[config.mk]
export PLATFORM = asap7
export DESIGN_NAME = vga_layer_compositor
export DESIGN_NICKNAME = d
export VERILOG_FILES = /design/src/rtl/vga_layer_compositor.sv
export SDC_FILE = /design/constraint.sdc
export NUM_CORES = 1
export LEC_CHECK = 0
export BUFFER_PORTS_ARGS = -buffer_cell BUFx4_ASAP7_75t_R
export CORE_MARGIN = 0.5
export CORE_UTILIZATION = 43
export CORNER = BC
export DETAILED_ROUTE_END_ITERATION = 16
export PLACE_DENSITY = 0.68
export SKIP_CTS_REPAIR_TIMING = 1
export SYNTH_ARGS = -nofsm -noshare
export SYNTH_HDL_FRONTEND = slang
export SYNTH_SLANG_ARGS = --single-unit
export TNS_END_PERCENT = 5
[constraint.sdc]
# times in ps, capacitances in fF
create_clock -name clk -period 527 [get_ports clk]
set_input_delay 26.35 -clock clk [delete_from_list [all_inputs] [get_ports clk]]
set_output_delay 26.35 -clock clk [all_outputs]
set_load 1 [all_outputs]
[src/rtl/vga_layer_compositor.sv]
// N-layer priority pixel compositor with per-layer enable, frame blink and colour key.
// HS/VS/rgb leave through a matched 2-stage pipeline so sync stays aligned to pixels.

module vga_layer_qual #(
  parameter logic [7:0] KEY_RGB = 8'h00
) (
  input  logic       active,
  input  logic       en,
  input  logic       blink,
  input  logic       blink_on,
  input  logic       key_en,
  input  logic [7:0] rgb,
  output logic       q
);
  // Hidden, keyed and disabled layers all collapse to q=0 so lower layers show through.
  assign q = active & en & ~(blink & ~blink_on) & ~(key_en & (rgb == KEY_RGB));
endmodule

module vga_layer_compositor #(
  parameter int         LAYERS       = 7,
  parameter logic [7:0] KEY_RGB      = 8'h00,
  parameter int         BLINK_FRAMES = 30,
  parameter logic       SYNC_ACTIVE  = 1'b0
) (
  input  logic                  clk,
  input  logic                  reset_n,
  input  logic                  hs_in,
  input  logic                  vs_in,
  input  logic                  blank_in,
  input  logic [8*LAYERS-1:0]   layer_rgb,
  input  logic [LAYERS-1:0]     layer_active,
  input  logic [LAYERS-1:0]     layer_en,
  input  logic [LAYERS-1:0]     blink_mask,
  input  logic                  key_en,
  input  logic [7:0]            bg_rgb,
  output logic                  HS,
  output logic                  VS,
  output logic [7:0]            rgb,
  output logic [15:0]           frame_cnt,
  output logic                  blink_on
);
  localparam int BW = (BLINK_FRAMES > 1) ? $clog2(BLINK_FRAMES) : 1;
  localparam logic [BW-1:0] BLINK_LAST = BW'(BLINK_FRAMES - 1);

  logic [LAYERS-1:0]       q_d, q_s1;
  logic [LAYERS-1:0][7:0]  rgb_s1;
  logic                    blank_s1;
  logic [1:0]              hs_pipe, vs_pipe;
  logic [7:0]              pix;
  logic [BW-1:0]           blink_cnt;
  logic                    frame_edge;

  for (genvar i = 0; i < LAYERS; i++) begin : g_layer
    vga_layer_qual #(.KEY_RGB(KEY_RGB)) u_qual (
      .active   (layer_active[i]),
      .en       (layer_en[i]),
      .blink    (blink_mask[i]),
      .blink_on (blink_on),
      .key_en   (key_en),
      .rgb      (layer_rgb[8*i +: 8]),
      .q        (q_d[i])
    );
  end

  // Stage 1: qualified layer flags, colours, blank, and first sync tap.
  always_ff @(posedge clk or negedge reset_n) begin
    if (!reset_n) begin
      q_s1     <= '0;
      rgb_s1   <= '0;
      blank_s1 <= 1'b0;
    end else begin
      q_s1     <= q_d;
      rgb_s1   <= layer_rgb;
      blank_s1 <= blank_in;
    end
  end

  always_ff @(posedge clk or negedge reset_n) begin
    if (!reset_n) begin
      hs_pipe <= {2{~SYNC_ACTIVE}};
      vs_pipe <= {2{~SYNC_ACTIVE}};
    end else begin
      hs_pipe <= {hs_pipe[0], hs_in};
      vs_pipe <= {vs_pipe[0], vs_in};
    end
  end

  assign HS = hs_pipe[1];
  assign VS = vs_pipe[1];

  // Stage 2: lowest-index qualified layer wins; bg_rgb is the live input here.
  always_comb begin
    pix = bg_rgb;
    for (int i = LAYERS - 1; i >= 0; i--)
      if (q_s1[i]) pix = rgb_s1[i];
    if (blank_s1) pix = 8'h00;
  end

  always_ff @(posedge clk or negedge reset_n) begin
    if (!reset_n) rgb <= 8'h00;
    else          rgb <= pix;
  end

  // Frame edge: stage-1 VS just became active while the stage-2 copy is still inactive.
  assign frame_edge = (vs_pipe[0] == SYNC_ACTIVE) && (vs_pipe[1] != SYNC_ACTIVE);

  always_ff @(posedge clk or negedge reset_n) begin
    if (!reset_n) begin
      frame_cnt <= 16'h0000;
      blink_cnt <= '0;
      blink_on  <= 1'b1;
    end else if (frame_edge) begin
      frame_cnt <= frame_cnt + 16'd1;
      if (blink_cnt == BLINK_LAST) begin
        blink_cnt <= '0;
        blink_on  <= ~blink_on;
      end else begin
        blink_cnt <= blink_cnt + BW'(1);
      end
    end
  end
endmodule

==> flow_metrics.py <==
metrics = {
    "outcome": {
        "status": "finished, violations left",
        "violations": "hold timing",
    },
    "worst_hold_path": {
        "hp-class": "primary input to register",
        "hp-start": "layer_active[5]",
        "hold_depth": 2,
        "hold_end": "q_s1[5]",
    },
    "routing": {
        "antenna_left": 0,
        "routed_via_density": 6.005,
        "drt_iter0_drc": 112,
        "drt_pre_antenna_iters": 3,
        "wl_per_cell_um": 1.702,
        "drcViolationCount": 0,
        "vias": 4558,
        "drt_wl_total_mm": 1.292,
    },
    "power": {
        "finalPower_mw": 0.6385,
        "peakVddDrop_mv": 2.907,
        "powerDensity_nw_per_um2": 7280,
        "leakagePower_nw": 41.91,
    },
    "clock_tree": {
        "numCtsBuffers": 9,
        "cts_root_buf": "BUFx4",
        "clkLatencyLatePin_ps": 48,
        "clockBufferDepth": 2,
        "cts.htree.levels": 3,
        "cts.clk_slew.worst_paths_ps": 20,
        "cts.sinks": 98,
        "cts_tree": "done",
    },
    "sta": {
        "timing.fmax_mhz": 5118,
        "maxSlewHeadroom_pct": 30.08,
        "skew_ps": 3.262,
        "timing.final.crit_share_pct": 37.08,
        "rsz0062_at_grt": "no",
        "min_period_ps": 195.4,
        "tightest_slew_ps": 223.7,
        "hold_viol": 4,
        "setup_viol": 0,
        "maxSlewViolCount": 0,
        "fin_setup_tns_ps": 0,
        "hold_ws_ps": -9.020,
    },
    "worst_setup_path": {
        "crit_buf_inv": 0,
        "cp_top_family": "simple AND/OR/NAND/NOR gates",
        "worstPathArrival_ps": 231,
        "crit_path_max_fanout": 8,
        "r2r_setup_slack_ps": 332,
        "cp_slowest_stage_delay_ps": 56,
        "worstSetupEndpointType": "register",
        "worstSetupPathType": "register to register",
        "cpMostUsedCell": "OR3x1",
        "reg2reg_to": "frame_cnt[10]",
        "critPathRequiredTime_ps": 562,
        "worst_setup_path_start_kind": "register",
        "path_cells": "OR3x1 -> OR4x1 -> OR3x1 -> XNOR2x2",
        "reg2reg_from": "frame_cnt[0]",
        "crit_slowest_cell": "DFFASRHQNx1",
        "rr_worst_depth": 4,
    },
    "final_layout": {
        "areaGrowthSynthToFinish_pct": 49.13,
        "layout-drive-gt1-share_pct": 45.17,
        "final_nets": 760,
        "insertedDiodeCount": 0,
        "design_area_um2": 87.71,
    },
    "placement": {
        "globalplace.congestion": 0.5595,
        "dpl_cell_area_um2": 76.63,
        "hpwl_um": 904.9,
        "port_buffers": 117,
    },
    "global_route": {
        "grt_max_degree": 99,
        "grt_pass1_vias": 3944,
        "grt.total_usage_pct": 9.092,
        "grt_pass1_wl_mm": 1.815,
        "globalRoute.totalOverflow": 0,
    },
    "floorplan": {
        "core_area_um2": 134.8,
        "die_w_um": 12.70,
        "core.rowCount": 43,
        "die-area_um2": 161.2,
        "initial_core_util_pct": 43.63,
        "pin_count": 118,
        "dieHeight_um": 12.70,
    },
    "flow_run": {
        "drv_cap": 0,
    },
    "synth": {
        "yosysWarningCount": 1,
        "synth_cell_types": 22,
        "synth.ff_latch_count": 98,
        "ys_seq_area_share_pct": 63.16,
        "netlist_area_um2": 58.82,
        "syn_inst": 328,
        "avgSynthCellArea_um2": 0.1793,
    },
}
## cell usage after synthesis
master | number | area share, %
AND2x2 | 4 | 0.59
AND4x1 | 16 | 2.8
AO21x1 | 11 | 1.6
AO221x1 | 8 | 2.0
BUFx2 | 10 | 1.2
BUFx6f | 1 | 0.25
DFFASRHQNx1 | 98 | 63
INVx1 | 36 | 2.7
INVx2 | 1 | 0.099
NAND2x1 | 18 | 2.7
NAND3x1 | 1 | 0.27
OA21x2 | 18 | 3.1
OAI21x1 | 6 | 1.2
OAI22x1 | 8 | 2.0
OR2x2 | 10 | 1.5
OR3x1 | 41 | 6.1
OR3x4 | 1 | 0.22
OR4x1 | 20 | 3.5
OR5x1 | 4 | 0.79
TIEHIx1 | 1 | 0.074
XNOR2x1 | 4 | 1.2
XNOR2x2 | 11 | 3.0
## how the worst max path moves through the flow
stage	start	endpoint	slack (ps)	cells past startpoint
finish	frame_cnt[0]	frame_cnt[10]	332	4
global route	blink_on	blink_on	328	2
CTS	blink_on	blink_on	333	2
detailed placement	frame_cnt[0]	frame_cnt[10]	339	4
global placement	frame_cnt[0]	frame_cnt[14]	341	4
floorplan	frame_cnt[0]	frame_cnt[14]	349	5
## through the flow
stage,utilization (%),cells,setup slack (ps)
2_1_floorplan,-,425,348.5
3_3_place_gp,56.85,617,340.7
3_5_place_dp,56.85,617,338.6
4_1_cts,58.20,632,332.8
5_1_grt,65.07,759,327.9
6_report,65.07,759,331.6
## power by group
group	internal [mW]	total, mW	switching, mW
sequential	0.255	0.291	0.0353
combinational	0.108	0.177	0.0688
clock	0.0826	0.171	0.0885
## metal layers
metal	vias to the layer above	GRT usage (%)	wire length, um
M3	310	18.96	682
M5	0	3.387	48
M2	2443	18.63	430
M1	1717	-	-
M4	88	3.661	130
M6	0	0	0
M7	-	0	0
## cell type report
class                      count  area, um2
tie                           98      4.287
clock inverter                 1    0.07290
multi-input combinational    181      19.11
sequential                    98      37.15
inverter                      37      1.633
clock buffer                  14      1.750
tap                           86      2.508
fill                         667      47.08
timing repair buffer         244      21.20
## cells by family after synthesis
family	count (synthesis)	synth area share [%]
buf+inv	48	4.264
compound gates	51	9.916
flops	98	63.16
other cells	1	0.07437
simple gates	115	18.39
xor+xnor	15	4.189
## flip-flops by register name, indices dropped and copies added, names as in the netlist
signal and cells:
vs_pipe 2, rgb 8, frame_cnt 16, blank_s1 1, hs_pipe 2, rgb_s1 56
blink_cnt 5, q_s1 7, blink_on 1
## placed cells by master, fill, tap and decap left out, types with 4 or more instances in the layout
| cell | instances |
|---|---|
| NAND2x1 | 18 |
| OR3x1 | 41 |
| XNOR2x2 | 11 |
| BUFx4 | 126 |
| OR4x1 | 20 |
| INVx1 | 36 |
| TIEHIx1 | 98 |
| AO21x1 | 11 |
| DFFASRHQNx1 | 98 |
| AO221x1 | 8 |
| OA21x2 | 18 |
| OR5x1 | 4 |
| OAI21x1 | 6 |
| BUFx2 | 128 |
| AND4x1 | 16 |
| OAI22x1 | 8 |
| AND2x2 | 4 |
| OR2x2 | 10 |
| XNOR2x1 | 4 |
Power figures use the tool's default switching activity.
